The PDK used here is ASAP7 with modified .lib files: the timing, capacitance and power values were changed, while the .lef, .gds and wire RC files are unchanged. All results below are for the modified .lib, and differ from what the original PDK gives.

<file path="src/rtl/mesm6_pic_pkg.sv">
// Shared constants for the MESM-6 priority interrupt controller:
// register addresses, the "no vector" code and the bus FSM states.
package mesm6_pic_pkg;

    localparam logic [3:0] A_VEC    = 4'o00;
    localparam logic [3:0] A_ACK    = 4'o01;
    localparam logic [3:0] A_IECCLR = 4'o02;
    localparam logic [3:0] A_IECSET = 4'o03;
    localparam logic [3:0] A_IEC    = 4'o04;
    localparam logic [3:0] A_IFSCLR = 4'o05;
    localparam logic [3:0] A_IFSSET = 4'o06;
    localparam logic [3:0] A_IFS    = 4'o07;
    localparam logic [3:0] A_IMODE  = 4'o10;
    localparam logic [3:0] A_CTRL   = 4'o11;

    localparam logic [5:0] NONE = 6'o77;

    typedef enum logic {
        S_IDLE,
        S_DONE
    } state_e;

endpackage

</file>
<file path="src/rtl/mesm6_pic_if.sv">
// Register bus between the CPU and the interrupt controller.
// The CPU side is the master; the controller is the slave.
interface mesm6_pic_if;

    logic [14:0] pic_addr;
    logic        pic_read;
    logic        pic_write;
    logic [47:0] pic_wdata;
    logic [47:0] pic_rdata;
    logic        pic_done;

    modport master (
        output pic_addr, pic_read, pic_write, pic_wdata,
        input  pic_rdata, pic_done
    );

    modport slave (
        input  pic_addr, pic_read, pic_write, pic_wdata,
        output pic_rdata, pic_done
    );

endinterface

</file>
<file path="src/rtl/mesm6_prio_enc.sv">
// Combinational priority encoder: index of the lowest set request bit,
// or NONE when no request is pending.
module mesm6_prio_enc
    import mesm6_pic_pkg::*;
#(
    parameter int W = 48
) (
    input  logic [W-1:0] req_i,
    output logic [5:0]   idx_o,
    output logic         valid_o
);

    // Scanning downward lets the lowest index overwrite higher ones.
    always_comb begin
        idx_o   = NONE;
        valid_o = 1'b0;
        for (int i = W - 1; i >= 0; i--) begin
            if (req_i[i]) begin
                idx_o   = 6'(i);
                valid_o = 1'b1;
            end
        end
    end

endmodule

</file>
<file path="src/rtl/mesm6_pic_prio.sv">
// MESM-6 priority interrupt controller: per-line edge/level capture,
// enable mask, lowest-index-first vectoring and a done-handshake bus.
module mesm6_pic_prio
    import mesm6_pic_pkg::*;
#(
    parameter int              NIRQ       = 48,
    parameter logic [NIRQ-1:0] EDGE_RESET = '0
) (
    input  logic            clk,
    input  logic            reset,
    output logic            interrupt,
    input  logic [NIRQ-1:0] dev_irq,
    mesm6_pic_if.slave      bus
);

    state_e          state_q;
    logic            done_q;
    logic            int_q;
    logic [47:0]     rdata_q, rdata_d;
    logic [NIRQ-1:0] dev_q;
    logic [NIRQ-1:0] ifs_q, ifs_d;
    logic [NIRQ-1:0] iec_q, iec_d;
    logic [NIRQ-1:0] imode_q, imode_d;
    logic            gie_q, gie_d;

    logic [NIRQ-1:0] wd, hw_set, pend, ack_mask;
    logic [3:0]      addr;
    logic [5:0]      vec;
    logic            vec_vld;
    logic            acc, wr_acc, rd_acc;
    logic            unused_ok;

    assign unused_ok = ^{bus.pic_addr[14:4], bus.pic_wdata};

    assign addr   = bus.pic_addr[3:0];
    assign wd     = bus.pic_wdata[NIRQ-1:0];
    assign acc    = (state_q == S_IDLE) && (bus.pic_read || bus.pic_write);
    assign wr_acc = acc && bus.pic_write;
    assign rd_acc = acc && bus.pic_read && !bus.pic_write;

    // Edge lines fire on a rising input, level lines whenever sampled high.
    assign hw_set   = (imode_q & dev_irq & ~dev_q) | (~imode_q & dev_q);
    assign pend     = ifs_q & iec_q;
    assign ack_mask = NIRQ'(1) << vec;

    mesm6_prio_enc #(
        .W (NIRQ)
    ) u_enc (
        .req_i   (pend),
        .idx_o   (vec),
        .valid_o (vec_vld)
    );

    always_comb begin
        ifs_d   = ifs_q;
        iec_d   = iec_q;
        imode_d = imode_q;
        gie_d   = gie_q;
        if (wr_acc) begin
            case (addr)
                A_IECCLR: iec_d   = iec_q & ~wd;
                A_IECSET: iec_d   = iec_q | wd;
                A_IEC:    iec_d   = wd;
                A_IFSCLR: ifs_d   = ifs_q & ~wd;
                A_IFSSET: ifs_d   = ifs_q | wd;
                A_IFS:    ifs_d   = wd;
                A_IMODE:  imode_d = wd;
                A_CTRL:   gie_d   = bus.pic_wdata[0];
                default:  ;
            endcase
        end
        if (rd_acc && addr == A_ACK && vec_vld) begin
            ifs_d = ifs_q & ~ack_mask;
        end
        // Hardware requests override any software clear or load.
        ifs_d = ifs_d | hw_set;
    end

    always_comb begin
        rdata_d = '0;
        case (addr)
            A_VEC, A_ACK:              rdata_d = 48'(vec);
            A_IECCLR, A_IECSET, A_IEC: rdata_d = 48'(iec_q);
            A_IFSCLR, A_IFSSET, A_IFS: rdata_d = 48'(ifs_q);
            A_IMODE:                   rdata_d = 48'(imode_q);
            A_CTRL:                    rdata_d = {47'b0, gie_q};
            default:                   rdata_d = '0;
        endcase
    end

    always_ff @(posedge clk) begin
        if (reset) begin
            state_q <= S_IDLE;
            done_q  <= 1'b0;
            int_q   <= 1'b0;
            rdata_q <= '0;
            dev_q   <= '0;
            ifs_q   <= '0;
            iec_q   <= '0;
            imode_q <= EDGE_RESET;
            gie_q   <= 1'b1;
        end else begin
            dev_q   <= dev_irq;
            ifs_q   <= ifs_d;
            iec_q   <= iec_d;
            imode_q <= imode_d;
            gie_q   <= gie_d;
            int_q   <= gie_q & (|pend);
            case (state_q)
                S_IDLE: begin
                    if (acc) begin
                        state_q <= S_DONE;
                        done_q  <= 1'b1;
                        rdata_q <= rdata_d;
                    end
                end
                S_DONE: begin
                    if (!bus.pic_read && !bus.pic_write) begin
                        state_q <= S_IDLE;
                        done_q  <= 1'b0;
                    end
                end
                default: begin
                    state_q <= S_IDLE;
                    done_q  <= 1'b0;
                end
            endcase
        end
    end

    assign interrupt     = int_q;
    assign bus.pic_done  = done_q;
    assign bus.pic_rdata = rdata_q;

endmodule

</file>
<file path="src/flat_wrapper.sv">
// flat-port wrapper written by rule: the top's interface ports become plain ports
module mesm6_pic_prio_flat import mesm6_pic_pkg::*;
#(
    parameter int              NIRQ       = 48,
    parameter logic [NIRQ-1:0] EDGE_RESET = '0
)
  (clk, reset, interrupt, dev_irq, bus_pic_addr, bus_pic_read, bus_pic_write, bus_pic_wdata, bus_pic_rdata, bus_pic_done);
  mesm6_pic_if bus_i ();
  input  logic clk;
  input  logic reset;
  output logic interrupt;
  input  logic [NIRQ-1:0] dev_irq;
  input wire logic [$bits(bus_i.pic_addr)-1:0] bus_pic_addr;
  input wire logic [$bits(bus_i.pic_read)-1:0] bus_pic_read;
  input wire logic [$bits(bus_i.pic_write)-1:0] bus_pic_write;
  input wire logic [$bits(bus_i.pic_wdata)-1:0] bus_pic_wdata;
  output wire logic [$bits(bus_i.pic_rdata)-1:0] bus_pic_rdata;
  output wire logic [$bits(bus_i.pic_done)-1:0] bus_pic_done;
  assign bus_i.pic_addr = bus_pic_addr;
  assign bus_i.pic_read = bus_pic_read;
  assign bus_i.pic_write = bus_pic_write;
  assign bus_i.pic_wdata = bus_pic_wdata;
  assign bus_pic_rdata = bus_i.pic_rdata;
  assign bus_pic_done = bus_i.pic_done;
  mesm6_pic_prio #(.NIRQ(NIRQ), .EDGE_RESET(EDGE_RESET)) u_core (.clk(clk), .reset(reset), .interrupt(interrupt), .dev_irq(dev_irq), .bus(bus_i));
endmodule
</file>
<file path="config.mk">
export PLATFORM = asap7
export DESIGN_NAME = mesm6_pic_prio_flat
export DESIGN_NICKNAME = d
export VERILOG_FILES = /design/src/rtl/mesm6_pic_pkg.sv /design/src/rtl/mesm6_pic_if.sv /design/src/rtl/mesm6_prio_enc.sv /design/src/rtl/mesm6_pic_prio.sv /design/src/flat_wrapper.sv
export SDC_FILE = /design/constraint.sdc
export NUM_CORES = 1
export LEC_CHECK = 0
export BUFFER_PORTS_ARGS = -buffer_cell BUFx2_ASAP7_75t_R
export CAP_MARGIN = 20
export CORE_MARGIN = 2
export CORE_UTILIZATION = 36
export CORNER = TC
export CTS_CLUSTER_SIZE = 14
export DETAILED_ROUTE_END_ITERATION = 12
export SYNTH_ARGS = -nofsm -noshare
export SYNTH_HDL_FRONTEND = slang
export SYNTH_SLANG_ARGS = --single-unit
export TC_NLDM_LIB_FILES = /design/modified/asap7sc7p5t_AO_RVT_TT_nldm_211120.lib /design/modified/asap7sc7p5t_INVBUF_RVT_TT_nldm_220122.lib /design/modified/asap7sc7p5t_OA_RVT_TT_nldm_211120.lib /design/modified/asap7sc7p5t_SIMPLE_RVT_TT_nldm_211120.lib /design/modified/asap7sc7p5t_SEQ_RVT_TT_nldm_220123.lib
</file>
<file path="constraint.sdc">
# times in ps, capacitances in fF
create_clock -name clk -period 1050 [get_ports clk]
set_input_delay 157.5 -clock clk [delete_from_list [all_inputs] [get_ports clk]]
set_output_delay 157.5 -clock clk [all_outputs]
set_load 2 [all_outputs]
</file>
<file path="asap7_excerpts/config.mk">
# Some lines of asap7/config.mk
# A value set with ?= is a default, which the design's own settings replace.
export DONT_USE_CELLS          = *x1p*_ASAP7* *xp*_ASAP7*
export DONT_USE_CELLS          += SDF* ICG*
export IO_PLACER_H             ?= M4
export IO_PLACER_V             ?= M5
export PLACE_DENSITY ?= 0.60
export MIN_ROUTING_LAYER       ?= M2
export MIN_CLK_ROUTING_LAYER   ?= M4
export MAX_ROUTING_LAYER       ?= M7
</file>
<file path="asap7_excerpts/tech.lef">
# Some lines of asap7/lef/asap7_tech_1x_201209.lef
LAYER M1
  TYPE ROUTING ;
  DIRECTION VERTICAL ;
  PITCH 0.036 ;
  WIDTH 0.018 ;
END M1
LAYER M2
  TYPE ROUTING ;
  DIRECTION HORIZONTAL ;
  WIDTH 0.018 ;
  PITCH 0.045 0.036 ;
END M2
LAYER M3
  TYPE ROUTING ;
  DIRECTION VERTICAL ;
  PITCH 0.036 ;
  WIDTH 0.018 ;
END M3
LAYER M4
  TYPE ROUTING ;
  DIRECTION HORIZONTAL ;
  PITCH 0.048 ;
  WIDTH 0.024 ;
END M4
LAYER M5
  TYPE ROUTING ;
  DIRECTION VERTICAL ;
  PITCH 0.048 ;
  WIDTH 0.024 ;
END M5
LAYER M6
  TYPE ROUTING ;
  DIRECTION HORIZONTAL ;
  PITCH 0.064 ;
  WIDTH 0.032 ;
END M6
LAYER M7
  TYPE ROUTING ;
  DIRECTION VERTICAL ;
  PITCH 0.064 ;
  WIDTH 0.032 ;
  TYPE ROUTING ;
  DIRECTION VERTICAL ;
END M7
# Some lines of asap7/lef/asap7sc7p5t_28_R_1x_220121a.lef
SITE asap7sc7p5t
  CLASS CORE ;
  SIZE 0.054 BY 0.270 ;
END asap7sc7p5t
</file>
<file path="asap7_excerpts/setRC.tcl">
# Some lines of asap7/setRC.tcl
# Resistance in kohm and capacitance in fF, per um of wire. Final timing uses extracted values instead.
set_layer_rc -layer M2 -resistance 4.62311E-02 -capacitance 1.84542E-01
set_layer_rc -layer M3 -resistance 3.63251E-02 -capacitance 1.53955E-01
set_layer_rc -layer M4 -resistance 2.03083E-02 -capacitance 1.89434E-01
set_layer_rc -layer M5 -resistance 1.93005E-02 -capacitance 1.71593E-01
set_layer_rc -layer M6 -resistance 1.18619E-02 -capacitance 1.76146E-01
set_layer_rc -layer M7 -resistance 1.25311E-02 -capacitance 1.47030E-01
set_wire_rc -signal -resistance 3.23151E-02 -capacitance 1.73323E-01
set_wire_rc -clock -resistance 5.13971E-02 -capacitance 1.44549E-01
</file>
<file path="asap7_excerpts/modified/cells.lib">
/* modified .lib: these are not the original PDK's values */
/* Excerpt of the modified library that the flow read. Cells: for some kinds of gate, the type with
   the most instances after synthesis of run 1. Some cells of the worst setup path after synthesis
   of run 1 are included. Some of that path's arcs have their delay table, with only the index
   points near the path's slews and loads. The other tables are samples, cut to their first index
   points. All files have the units and conditions of the first. Other cells, attributes and tables
   are omitted. */
/* /design/modified/asap7sc7p5t_AO_RVT_TT_nldm_211120.lib (modified) */
library (asap7sc7p5t_AO_RVT_TT_nldm_211120) {
  delay_model : table_lookup;
  capacitive_load_unit (1,ff);
  leakage_power_unit : "1pW";
  time_unit : "1ps";
  voltage_unit : "1V";
  input_threshold_pct_fall : 50;
  input_threshold_pct_rise : 50;
  nom_voltage : 0.7;
  output_threshold_pct_fall : 50;
  output_threshold_pct_rise : 50;
  slew_lower_threshold_pct_fall : 10;
  slew_lower_threshold_pct_rise : 10;
  slew_upper_threshold_pct_fall : 90;
  slew_upper_threshold_pct_rise : 90;
  lu_table_template (delay_template_7x7_x1) {
    variable_1 : input_net_transition;
    variable_2 : total_output_net_capacitance;
  }
  cell (AO21x1_ASAP7_75t_R) {
    area : 0.08748;
    leakage_power () {
      value : 234.173;
    }
    pin (Y) {
      direction : output;
      function : "(A1 * A2) + (B)";
      max_capacitance : 46.08;
      timing () {
        related_pin : "A1";
        timing_sense : positive_unate;
        timing_type : combinational;
        cell_fall (delay_template_7x7_x1) {
          index_1 ("5, 10, 20");
          index_2 ("0.72, 1.44");
          values ( \
            "28.1754, 32.5195", \
            "30.271, 34.6206", \
            "34.931, 39.2638" \
          );
        }
      }
    }
    pin (A1) {
      direction : input;
      capacitance : 0.533784;
    }
    pin (A2) {
      direction : input;
      capacitance : 0.547219;
    }
    pin (B) {
      direction : input;
      capacitance : 0.547908;
    }
  }
}
/* /design/modified/asap7sc7p5t_INVBUF_RVT_TT_nldm_220122.lib (modified) */
library (asap7sc7p5t_INVBUF_RVT_TT_nldm_211120) {
  lu_table_template (delay_template_7x7_x1) {
    variable_1 : input_net_transition;
    variable_2 : total_output_net_capacitance;
  }
  power_lut_template (power_template_7x7_x1) {
    variable_1 : input_transition_time;
    variable_2 : total_output_net_capacitance;
  }
  cell (BUFx2_ASAP7_75t_R) {
    area : 0.0729;
    leakage_power () {
      value : 132.333;
    }
    pin (Y) {
      direction : output;
      function : "A";
      max_capacitance : 92.16;
      timing () {
        related_pin : "A";
        timing_sense : positive_unate;
        timing_type : combinational;
        cell_rise (delay_template_7x7_x1) {
          index_1 ("10, 20, 40, 80, 160, 320");
          index_2 ("1.44, 2.88, 5.76, 11.52, 23.04");
          values ( \
            "20.0745, 23.5567, 30.0838, 42.2817, 66.4813", \
            "23.5402, 27.0459, 33.4272, 45.6223, 69.8719", \
            "29.2868, 32.9024, 39.3503, 51.5975, 75.7849", \
            "37.074, 40.7973, 47.2919, 59.605, 83.8495", \
            "47.329, 51.378, 57.9789, 70.3212, 94.5915", \
            "60.2945, 64.9851, 72.0784, 84.4869, 108.557" \
          );
        }
      }
      internal_power () {
        related_pin : "A";
        rise_power (power_template_7x7_x1) {
          index_1 ("5, 10");
          index_2 ("1.44, 2.88, 5.76");
          values ( \
            "0.126869, 0.132936, 0.138415", \
            "0.124208, 0.129771, 0.135976" \
          );
        }
      }
    }
    pin (A) {
      direction : input;
      capacitance : 0.416738;
    }
  }
  cell (INVx1_ASAP7_75t_R) {
    area : 0.04374;
    leakage_power () {
      value : 46.0429;
    }
    pin (Y) {
      direction : output;
      function : "!A";
      max_capacitance : 46.08;
      timing () {
        related_pin : "A";
        timing_sense : negative_unate;
        timing_type : combinational;
        cell_rise (delay_template_7x7_x1) {
          index_1 ("5, 10");
          index_2 ("0.72, 1.44");
          values ( \
            "8.35765, 11.9079", \
            "10.5262, 14.0552" \
          );
        }
      }
    }
    pin (A) {
      direction : input;
      capacitance : 0.632327;
    }
  }
}
/* /design/modified/asap7sc7p5t_OA_RVT_TT_nldm_211120.lib (modified) */
library (asap7sc7p5t_OA_RVT_TT_nldm_211120) {
  lu_table_template (delay_template_7x7_x1) {
    variable_1 : input_net_transition;
    variable_2 : total_output_net_capacitance;
  }
  power_lut_template (power_template_7x7_x1) {
    variable_1 : input_transition_time;
    variable_2 : total_output_net_capacitance;
  }
  cell (OA211x2_ASAP7_75t_R) {
    area : 0.11664;
    leakage_power () {
      value : 145.77;
    }
    pin (Y) {
      direction : output;
      function : "(A1 * B * C) + (A2 * B * C)";
      max_capacitance : 92.16;
      internal_power () {
        related_pin : "C";
        when : "(!A1 * A2 * B)";
        rise_power (power_template_7x7_x1) {
          index_1 ("5, 10, 20");
          index_2 ("1.44, 2.88");
          values ( \
            "0.164206, 0.1696", \
            "0.162486, 0.168001", \
            "0.161261, 0.166353" \
          );
        }
      }
    }
    pin (A1) {
      direction : input;
      capacitance : 0.507616;
    }
    pin (A2) {
      direction : input;
      capacitance : 0.537584;
    }
    pin (B) {
      direction : input;
      capacitance : 0.409564;
    }
    pin (C) {
      direction : input;
      capacitance : 0.420632;
    }
  }
  cell (OAI21x1_ASAP7_75t_R) {
    area : 0.11664;
    pin (Y) {
      direction : output;
      function : "(!A1 * !A2) + (!B)";
      max_capacitance : 46.08;
      timing () {
        related_pin : "A2";
        timing_sense : negative_unate;
        timing_type : combinational;
        cell_rise (delay_template_7x7_x1) {
          index_1 ("80, 160");
          index_2 ("2.88, 5.76");
          values ( \
            "47.2459, 65.309", \
            "61.8369, 84.0069" \
          );
        }
      }
    }
    pin (A1) {
      direction : input;
      capacitance : 1.1569;
    }
    pin (A2) {
      direction : input;
      capacitance : 0.990597;
    }
    pin (B) {
      direction : input;
      capacitance : 1.30072;
    }
  }
}
/* /design/modified/asap7sc7p5t_SIMPLE_RVT_TT_nldm_211120.lib (modified) */
library (asap7sc7p5t_SIMPLE_RVT_TT_nldm_211120) {
  lu_table_template (delay_template_7x7_x1) {
    variable_1 : input_net_transition;
    variable_2 : total_output_net_capacitance;
  }
  cell (AND2x2_ASAP7_75t_R) {
    area : 0.08748;
    leakage_power () {
      value : 143.795;
    }
    pin (Y) {
      direction : output;
      function : "(A * B)";
      max_capacitance : 92.16;
      timing () {
        related_pin : "A";
        timing_sense : positive_unate;
        timing_type : combinational;
        cell_rise (delay_template_7x7_x1) {
          index_1 ("5, 10, 20");
          index_2 ("1.44, 2.88");
          values ( \
            "23.9384, 28.3526", \
            "25.4305, 29.8314", \
            "28.2745, 32.6678" \
          );
        }
      }
    }
    pin (A) {
      direction : input;
      capacitance : 0.521992;
    }
    pin (B) {
      direction : input;
      capacitance : 0.568428;
    }
  }
  cell (MAJx2_ASAP7_75t_R) {
    area : 0.13122;
    leakage_power () {
      value : 308.726;
    }
    pin (Y) {
      direction : output;
      function : "(A * B) + (A * C) + (B * C)";
      max_capacitance : 92.16;
      timing () {
        related_pin : "A";
        timing_sense : positive_unate;
        timing_type : combinational;
        cell_rise (delay_template_7x7_x1) {
          index_1 ("5, 10, 20");
          index_2 ("1.44, 2.88");
          values ( \
            "23.9872, 28.2436", \
            "25.62, 29.868", \
            "29.2005, 33.4319" \
          );
        }
      }
    }
    pin (A) {
      direction : input;
      capacitance : 0.639451;
    }
    pin (B) {
      direction : input;
      capacitance : 1.20665;
    }
    pin (C) {
      direction : input;
      capacitance : 1.02614;
    }
  }
  cell (NAND2x1_ASAP7_75t_R) {
    area : 0.08748;
    leakage_power () {
      value : 123.168;
    }
    pin (Y) {
      direction : output;
      function : "(!A) + (!B)";
      max_capacitance : 46.08;
      timing () {
        related_pin : "A";
        timing_sense : negative_unate;
        timing_type : combinational;
        cell_rise (delay_template_7x7_x1) {
          index_1 ("5, 10");
          index_2 ("0.72, 1.44, 2.88");
          values ( \
            "16.1883, 20.8124, 29.8316", \
            "18.8643, 23.6402, 32.6293" \
          );
        }
      }
    }
    pin (A) {
      direction : input;
      capacitance : 0.772343;
    }
    pin (B) {
      direction : input;
      capacitance : 0.772458;
    }
  }
  cell (NOR2x1_ASAP7_75t_R) {
    area : 0.08748;
    leakage_power () {
      value : 95.1928;
    }
    pin (Y) {
      direction : output;
      function : "(!A * !B)";
      max_capacitance : 46.08;
      timing () {
        related_pin : "A";
        timing_sense : negative_unate;
        timing_type : combinational;
        cell_fall (delay_template_7x7_x1) {
          index_1 ("40, 80");
          index_2 ("0.72, 1.44");
          values ( \
            "20.8256, 25.2884", \
            "28.1594, 33.8198" \
          );
        }
      }
    }
    pin (A) {
      direction : input;
      capacitance : 0.75102;
    }
    pin (B) {
      direction : input;
      capacitance : 0.762885;
    }
  }
  cell (OR3x1_ASAP7_75t_R) {
    area : 0.08748;
    leakage_power () {
      value : 154.107;
    }
    pin (Y) {
      direction : output;
      function : "(A) + (B) + (C)";
      max_capacitance : 46.08;
      timing () {
        related_pin : "B";
        timing_sense : positive_unate;
        timing_type : combinational;
        cell_rise (delay_template_7x7_x1) {
          index_1 ("10, 20, 40, 80");
          index_2 ("0.72, 1.44");
          values ( \
            "17.4317, 20.8685", \
            "20.828, 24.2887", \
            "25.4775, 28.9728", \
            "31.6925, 35.2171" \
          );
        }
      }
    }
    pin (A) {
      direction : input;
      capacitance : 0.656575;
    }
    pin (B) {
      direction : input;
      capacitance : 0.613899;
    }
    pin (C) {
      direction : input;
      capacitance : 0.614216;
    }
  }
  cell (XOR2x2_ASAP7_75t_R) {
    area : 0.16038;
    leakage_power () {
      value : 464.232;
    }
    pin (Y) {
      direction : output;
      function : "(A * !B) + (!A * B)";
      max_capacitance : 92.16;
      timing () {
        related_pin : "A";
        timing_sense : positive_unate;
        timing_type : combinational;
        when : "!B";
        cell_rise (delay_template_7x7_x1) {
          index_1 ("5, 10, 20");
          index_2 ("1.44, 2.88");
          values ( \
            "37.1797, 43.4852", \
            "39.1267, 45.4279", \
            "42.7369, 49.0087" \
          );
        }
      }
    }
    pin (A) {
      direction : input;
      capacitance : 0.672211;
    }
    pin (B) {
      direction : input;
      capacitance : 0.709583;
    }
  }
}
/* /design/modified/asap7sc7p5t_SEQ_RVT_TT_nldm_220123.lib (modified) */
library (asap7sc7p5t_SEQ_RVT_TT_nldm_220123) {
  lu_table_template (delay_template_7x7) {
    variable_1 : input_net_transition;
    variable_2 : total_output_net_capacitance;
  }
  power_lut_template (passive_power_template_7x1) {
    variable_1 : input_transition_time;
  }
  cell (DFFHQNx1_ASAP7_75t_R) {
    area : 0.2916;
    leakage_power () {
      value : 300.955;
    }
    pin (QN) {
      direction : output;
      function : "IQN";
      max_capacitance : 46.08;
      timing () {
        related_pin : "CLK";
        timing_sense : non_unate;
        timing_type : rising_edge;
        cell_rise (delay_template_7x7) {
          index_1 ("5, 10, 20");
          index_2 ("2.88, 5.76");
          values ( \
            "117.002, 143.085", \
            "120.398, 146.478", \
            "126.786, 152.867" \
          );
        }
      }
    }
    pin (CLK) {
      direction : input;
      capacitance : 0.446252;
      internal_power () {
        when : "(!D * !QN)";
        fall_power (passive_power_template_7x1) {
          index_1 ("5, 10");
          values ( \
            "0.556622, 0.553293" \
          );
        }
      }
    }
    pin (D) {
      direction : input;
      capacitance : 0.525293;
    }
    ff (IQN,IQNN) {
      clocked_on : "CLK";
      next_state : "!D";
    }
  }
}
</file>
(results with the modified .lib)
The excerpt's cells in the synthesized netlist of run 1
Instances and area: DFFHQNx1 (count 244, total area 71.150 um2); INVx1 (count 229, total area 10.016 um2); BUFx2 (count 144, total area 10.498 um2); AO21x1 (count 113, total area 9.885 um2); AND2x2 (count 108, total area 9.448 um2); OA211x2 (count 105, total area 12.247 um2); NOR2x1 (count 67, total area 5.861 um2); XOR2x2 (count 46, total area 7.377 um2); OR3x1 (count 43, total area 3.762 um2); NAND2x1 (count 27, total area 2.362 um2); OAI21x1 (count 19, total area 2.216 um2); MAJx2 (count 1, total area 0.131 um2); types not in the excerpt (29) (count 503, total area 61.251 um2); all cells (count 1649, total area 206.205 um2).

Slew, load and delay along the worst setup path after synthesis of run 1
OpenSTA, ideal clock, no wires.

Path type: register to register. Clock arrival at the launching flip-flop: 0.0 ps.

Arc by arc: DFFHQNx1 (pins CLK to QN, transitions rise to rise, input slew 0.0 ps, load 3.08 fF, cell delay 115.5 ps, arrival at the output 115.5 ps); NOR2x1 (pins A to Y, transitions rise to fall, input slew 76.1 ps, load 0.56 fF, cell delay 26.2 ps, arrival at the output 141.7 ps); OA222x2 (pins B1 to Y, transitions fall to fall, input slew 26.0 ps, load 0.51 fF, cell delay 45.1 ps, arrival at the output 186.8 ps); OA211x2 (pins A1 to Y, transitions fall to fall, input slew 15.9 ps, load 0.61 fF, cell delay 42.6 ps, arrival at the output 229.3 ps); OR4x1 (pins B to Y, transitions fall to fall, input slew 17.0 ps, load 0.53 fF, cell delay 40.1 ps, arrival at the output 269.4 ps); AO21x1 (pins A1 to Y, transitions fall to fall, input slew 14.2 ps, load 1.07 fF, cell delay 34.3 ps, arrival at the output 303.8 ps); AOI21x1 (pins A1 to Y, transitions fall to rise, input slew 17.4 ps, load 0.57 fF, cell delay 17.0 ps, arrival at the output 320.7 ps); OA21x2 (pins A1 to Y, transitions rise to rise, input slew 20.8 ps, load 1.27 fF, cell delay 34.1 ps, arrival at the output 354.8 ps); AOI221x1 (pins B2 to Y, transitions rise to fall, input slew 15.4 ps, load 4.65 fF, cell delay 54.7 ps, arrival at the output 409.5 ps); OAI21x1 (pins A2 to Y, transitions fall to rise, input slew 101.9 ps, load 4.61 fF, cell delay 62.8 ps, arrival at the output 472.3 ps); BUFx2 (pins A to Y, transitions rise to rise, input slew 80.8 ps, load 6.01 fF, cell delay 47.9 ps, arrival at the output 520.2 ps); OR3x1 (pins B to Y, transitions rise to rise, input slew 33.5 ps, load 0.45 fF, cell delay 22.6 ps, arrival at the output 542.8 ps); AO32x1 (pins A3 to Y, transitions rise to rise, input slew 9.8 ps, load 0.42 fF, cell delay 32.1 ps, arrival at the output 574.9 ps); BUFx2 (pins A to Y, transitions rise to rise, input slew 16.3 ps, load 0.53 fF, cell delay 20.0 ps, arrival at the output 594.9 ps).

Data arrival time: 594.9 ps. Data required time: 1019.6 ps. Slack: 424.6 ps.

(results with the modified .lib)
==> flow_metrics.py, run 1 <==
metrics = {
    "outcome": {
        "status": "complete, no violations",
    },
    "timing": {
        "relSlewSlack": 0.192,
        "period_needed_ps": 780,
        "slew_viol_final": 0,
        "setup-violations-final": 0,
        "fin_setup_tns_ps": 0,
        "fmax_mhz": 1280,
        "timing.final.crit_share": 0.743,
        "rsz0062_at_grt": "false",
        "tightest_slew_ps": 259,
        "clock_skew_ps": 9.05,
        "hold_ws_ps": 83.0,
        "fin_ws_ps": 270,
        "hold_viol": 0,
    },
    "yosys": {
        "syn_area_per_cell_um2": 0.125,
        "synth_compound_area_frac": 0.348,
        "synth_nets": 1764,
        "synth.area.top_cells": "DFFHQNx1 35%, OA211x2 5.9%, BUFx2 5.1%",
        "ys_types": 41,
        "synthCells": 1649,
        "yosysTopAreaCell": "DFFHQNx1",
        "async_reset_ff_frac": 0,
        "seq_area_frac_synth": 0.345,
        "synth_simple_gate_area_share": 0.160,
        "ys.warnings.count": 1,
        "synth_ff_type": "DFFHQNx1",
        "ys_seq_elements": 244,
        "synth-xor-area-share": 0.0358,
        "yosys.area.top_type_share": 0.345,
        "synth_comb_area_leader": "compound AO/OA/AOI/OAI gates",
        "synth_fa_ha_area_frac": 0.000636,
        "syn_area_um2": 206,
    },
    "cts": {
        "postCtsHoldBufs": 0,
        "cts.htree.levels": 1,
        "clk_latency_ps": 92,
        "cts_setup_buffers": 0,
        "cts_buffers": 21,
        "clock_path_buffers": 3,
        "path_clk_slew_ps": 16,
        "cts_sinks": 244,
        "tritoncts": "built",
        "post_cts_resize_count": 0,
        "cts-root-buf": "BUFx8",
    },
    "pwr": {
        "ir_worst_vdd_mv": 0.854,
        "p_leak_nw": 255,
        "p_per_area_mw_per_mm2": 2670,
    },
    "setup_path": {
        "worstPathRequired_ps": 1111,
        "setup.worst_path.end_class": "flip-flop",
        "cp_max_fo": 17,
        "setup.worst_path.class": "flip-flop to flip-flop",
        "start_kind": "flip-flop",
        "worst_r2r_startpoint": "u_core.ifs_q[46]",
        "reg2reg_depth": 11,
        "worstPathArrival_ps": 841,
        "r2r_slack_ps": 270,
        "r2r_end": "u_core.ifs_q[43]",
    },
    "placed_design": {
        "place_ws_ps": 288,
        "gp_congestion": 0.552,
        "port_buffers": 153,
        "detailed_place.area_um2": 212,
        "dp_hpwl_um": 3800,
    },
    "floorplan": {
        "io_pins": 165,
        "start_util": 0.364,
        "die_h_um": 27.9,
        "core_um2": 567,
        "die_w_um": 27.9,
        "die_area_um2": 780,
        "rows": 88,
    },
    "routing": {
        "dr.pass1.iters": 4,
        "postRouteWirelength_um": 5870,
        "drc": 0,
        "viasPerCell": 8.56,
        "via_count": 15900,
        "ant_nets": 0,
        "wl_per_cell_um": 3.16,
        "drtIter0Drc": 373,
    },
    "global_route": {
        "track_usage": 0.0860,
        "overflow": 0,
        "grt_pass1_wl_um": 8470,
        "grt_pass1_vias": 14100,
        "grt_max_degree": 124,
    },
    "cells_and_area": {
        "layout.cells.most_common": "DFFHQNx1",
        "final_cell_mix": "244 x DFFHQNx1, 227 x INVx1, 153 x BUFx2",
        "utilization": 0.385,
        "fillCellCount": 2827,
        "num_antenna_cells": 0,
        "drive_gt1_frac": 0.370,
        "fin_nets": 1797,
        "syn_to_final_growth_pct": 5.98,
        "final_cell_area_um2": 219,
    },
    "worst_hold_path": {
        "holdPathEnd": "u_core.dev_q[23]",
        "hold_path.class": "input pin to flip-flop",
        "hp-start": "dev_irq[23]",
        "min_path_cells": 2,
    },
    "job": {
        "drv_cap": 0,
    },
}
-- through the flow --
step / instances / total power [W]
after CTS: 1857 / 0.000586
final: 1858 / 0.000584
after detailed placement: 1834 / 0.000400
after global placement: 1834 / 0.000399
after floorplan: 1649 / 0.000377
after global routing: 1858 / 0.000600
-- synth_stat cells, types with 3 or more instances --
cell / number
AND2x2: 108
AND3x1: 59
AND4x1: 6
AO21x1: 113
AO221x1: 54
AO22x1: 3
AO32x1: 53
AOI211x1: 42
AOI21x1: 81
BUFx2: 144
BUFx3: 13
BUFx6f: 4
DFFHQNx1: 244
INVx1: 229
NAND2x1: 27
NOR2x1: 67
OA211x2: 105
OA21x2: 60
OA22x2: 52
OAI21x1: 19
OAI22x1: 7
OR2x2: 30
OR2x4: 6
OR3x1: 43
OR4x1: 13
XOR2x2: 46
-- power by group --
part           switching, W  internal (W)  leakage [nW]
clock network     0.0000961     0.0000949          9.94
logic             0.0000573     0.0000405           173
registers         0.0000113      0.000283          71.5
-- final cells by class --
class / instances / area [um2] / area share
Inverter: 230 / 10.1 / 0.0464
Sequential cell: 244 / 71.2 / 0.326
Clock buffer: 22 / 6.44 / 0.0295
Clock inverter: 1 / 0.102 / 0.000467
Timing Repair Buffer: 174 / 13.3 / 0.0610
Multi-Input combinational cell: 1011 / 112 / 0.514
Tap cell: 176 / 5.13 / 0.0235
-- registers in the layout, summed over array words and instances, names as in the netlist --
register              cells
u_core.bus.pic_done       1
u_core.bus.pic_rdata     48
u_core.dev_q             48
u_core.gie_q              1
u_core.iec_q             48
u_core.ifs_q             48
u_core.imode_q           48
u_core.interrupt          1
u_core.state_q            1
-- layer usage --
metal	vias up	track usage	routed length, um
M7	-	0	0
M6	0	0	0
M5	2	0.0228	235
M4	158	0.0244	615
M3	1066	0.168	2690
M2	8877	0.204	2330
M1	5805	-	-
-- critical path: stages (launching register included) --
cell,delay (ps)
DFFHQNx1,120
OR2x2,44
OA222x2,42
OA211x2,48
OR4x1,48
AO21x1,46
AOI21x1,26
OA21x2,40
AOI221x1,82
OAI21x1,162
OR4x1,51
AO32x1,36
-- logic make-up (layout without fill, tap and decap cells) --
kind of cell / Yosys count / in the layout
xor gates and xnor gates: 46 / 46
AOI/OAI and AO/OA: 598 / 598
adders and majority gates: 1 / 1
DFF: 244 / 244
buffers and inverters: 394 / 427
and+or+nand+nor: 366 / 366
-- worst max path at each step --
stage                      from          endpoint
2_1_floorplan  u_core.ifs_q[45]  u_core.ifs_q[13]
6_report       u_core.ifs_q[46]  u_core.ifs_q[43]
3_3_place_gp   u_core.ifs_q[45]  u_core.ifs_q[43]
5_1_grt        u_core.ifs_q[42]  u_core.ifs_q[43]
4_1_cts        u_core.ifs_q[46]  u_core.ifs_q[43]
3_5_place_dp   u_core.ifs_q[46]  u_core.ifs_q[43]
No activity file was read; power rests on OpenSTA's default activity.
==> inputs of run 2 (changes only) <==
==> constraint.sdc (replaced) <==
# times in ps, capacitances in fF
create_clock -name clk -period 630 [get_ports clk]
set_input_delay 94.5 -clock clk [delete_from_list [all_inputs] [get_ports clk]]
set_output_delay 94.5 -clock clk [all_outputs]
set_load 2 [all_outputs]
(results with the modified .lib)
==> flow_metrics.py, run 2 (synthesis results as in run 1) <==
metrics = {
    "outcome": {
        "status": "complete, no violations",
    },
    "placed_design": {
        "dp_hpwl_um": 4000,
        "gp_congestion": 0.567,
        "port_buffers": 153,
    },
    "job": {
        "drv_cap": 0,
    },
    "cts": {
        "cts_sinks": 244,
        "post_cts_resize_count": 0,
        "path_clk_slew_ps": 13,
        "tritoncts": "built",
        "cts.htree.levels": 1,
        "postCtsHoldBufs": 0,
        "cts-root-buf": "BUFx8",
        "cts_buffers": 21,
        "clock_path_buffers": 3,
        "clk_latency_ps": 90,
    },
    "cells_and_area": {
        "num_antenna_cells": 0,
        "utilization": 0.395,
        "fin_nets": 1860,
        "final_cell_mix": "244 x DFFHQNx1, 227 x INVx1, 153 x BUFx2",
        "layout.cells.most_common": "DFFHQNx1",
        "drive_gt1_frac": 0.392,
        "syn_to_final_growth_pct": 8.59,
    },
    "floorplan": {
        "die_area_um2": 780,
        "die_w_um": 27.9,
        "rows": 88,
        "io_pins": 165,
        "core_um2": 567,
        "die_h_um": 27.9,
        "start_util": 0.364,
    },
    "worst_hold_path": {
        "min_path_cells": 2,
        "hold_path.class": "input pin to flip-flop",
    },
    "timing": {
        "setup-violations-final": 0,
        "tightest_slew_ps": 212,
        "hold_viol": 0,
        "timing.final.crit_share": 0.985,
        "clock_skew_ps": 7.23,
        "relSlewSlack": 0.338,
        "fin_setup_tns_ps": 0,
        "hold_ws_ps": 19.2,
        "fmax_mhz": 1610,
        "slew_viol_final": 0,
        "rsz0062_at_grt": "true",
        "period_needed_ps": 620,
    },
    "global_route": {
        "grt_pass1_wl_um": 8440,
        "grt_max_degree": 94,
        "overflow": 0,
        "track_usage": 0.0847,
        "grt_pass1_vias": 14300,
    },
    "routing": {
        "via_count": 15900,
        "ant_nets": 0,
        "drtIter0Drc": 331,
        "dr.pass1.iters": 4,
        "viasPerCell": 8.27,
        "drc": 0,
        "wl_per_cell_um": 3.00,
        "postRouteWirelength_um": 5760,
    },
    "pwr": {
        "p_per_area_mw_per_mm2": 4350,
        "seqPwrFrac": 0.502,
        "p_sw_w": 0.000274,
        "ir_worst_vdd_mv": 1.66,
        "p_leak_nw": 266,
        "pwr-share-clk": 0.323,
        "combPwrFrac": 0.175,
        "internal_power_w": 0.000700,
        "switching_share": 0.281,
    },
    "setup_path": {
        "cp_max_fo": 12,
        "reg2reg_depth": 12,
        "setup.worst_path.end_class": "flip-flop",
        "setup.worst_path.class": "flip-flop to flip-flop",
        "worstPathRequired_ps": 703,
        "start_kind": "flip-flop",
        "worstPathArrival_ps": 693,
    },
}
run 2: cell count changes in the layout (fill, tap and decap cells not counted), sizes merged:
cell	before	now
BUF	196	258
run 2: area by class of cell:
type,instances,area (um2)
multi-input combinational,1011,112
sequential,244,71.2
clock inverter,1,0.117
tap,176,5.13
clock buffer,21,6.30
timing repair buffer,237,18.9
fill,2803,343
inverter,230,10.1
run 2: metal layers:
metal	GRT usage	vias to the layer above	wire length (um)
M7	0	-	0
M6	0	0	0
M5	0.0226	0	244
M4	0.0252	167	574
M3	0.162	989	2590
M2	0.203	8787	2350
M1	-	5930	-
run 2: final timing paths:
kind	endpoint	from	slack [ps]
hold / removal	u_core.dev_q[33]	dev_irq[33]	19
hold reg to reg	u_core.interrupt	u_core.gie_q	110
setup reg to reg	u_core.ifs_q[30]	u_core.iec_q[44]	10
setup / recovery	u_core.ifs_q[30]	u_core.iec_q[44]	10
run 2: repair_timing:
item                       in CTS  in global routing
pin swaps                       0                  6
setup buffers                   2                  7
setup endpoints to repair       2                  7
gates cloned                    0                  0
run 2: stage by stage:
| step | area [um2] | total power, W | setup WS, ps | std cells |
|---|---|---|---|---|
| 2_1_floorplan | 206 | 0.000629 | 4.64 | 1649 |
| 5_1_grt | 224 | 0.00100 | -4.07 | 1920 |
| 4_1_cts | 223 | 0.000977 | 8.05 | 1913 |
| 3_3_place_gp | 217 | 0.000670 | 11.7 | 1889 |
| 3_5_place_dp | 217 | 0.000671 | 9.17 | 1889 |
| 6_report | 224 | 0.000975 | 9.74 | 1920 |
run 2: critical path: stages, from the launching register on:
cell,delay [ps]
DFFHQNx1,118
OAI22x1,34
AO21x1,42
AO21x1,34
AO21x1,33
AO21x1,32
AO21x1,36
AO221x1,47
AO221x1,54
AO21x2,50
BUFx6f,26
OR4x1,45
AO32x1,47
run 2: power groups by stage:
stage	Clock, W	Combinational (W)	Sequential (W)
floorplan	0	0.000129	0.000500
CTS	0.000317	0.000171	0.000489
global placement	0	0.000169	0.000501
finish	0.000315	0.000171	0.000489
global route	0.000332	0.000180	0.000490
detailed placement	0	0.000170	0.000501
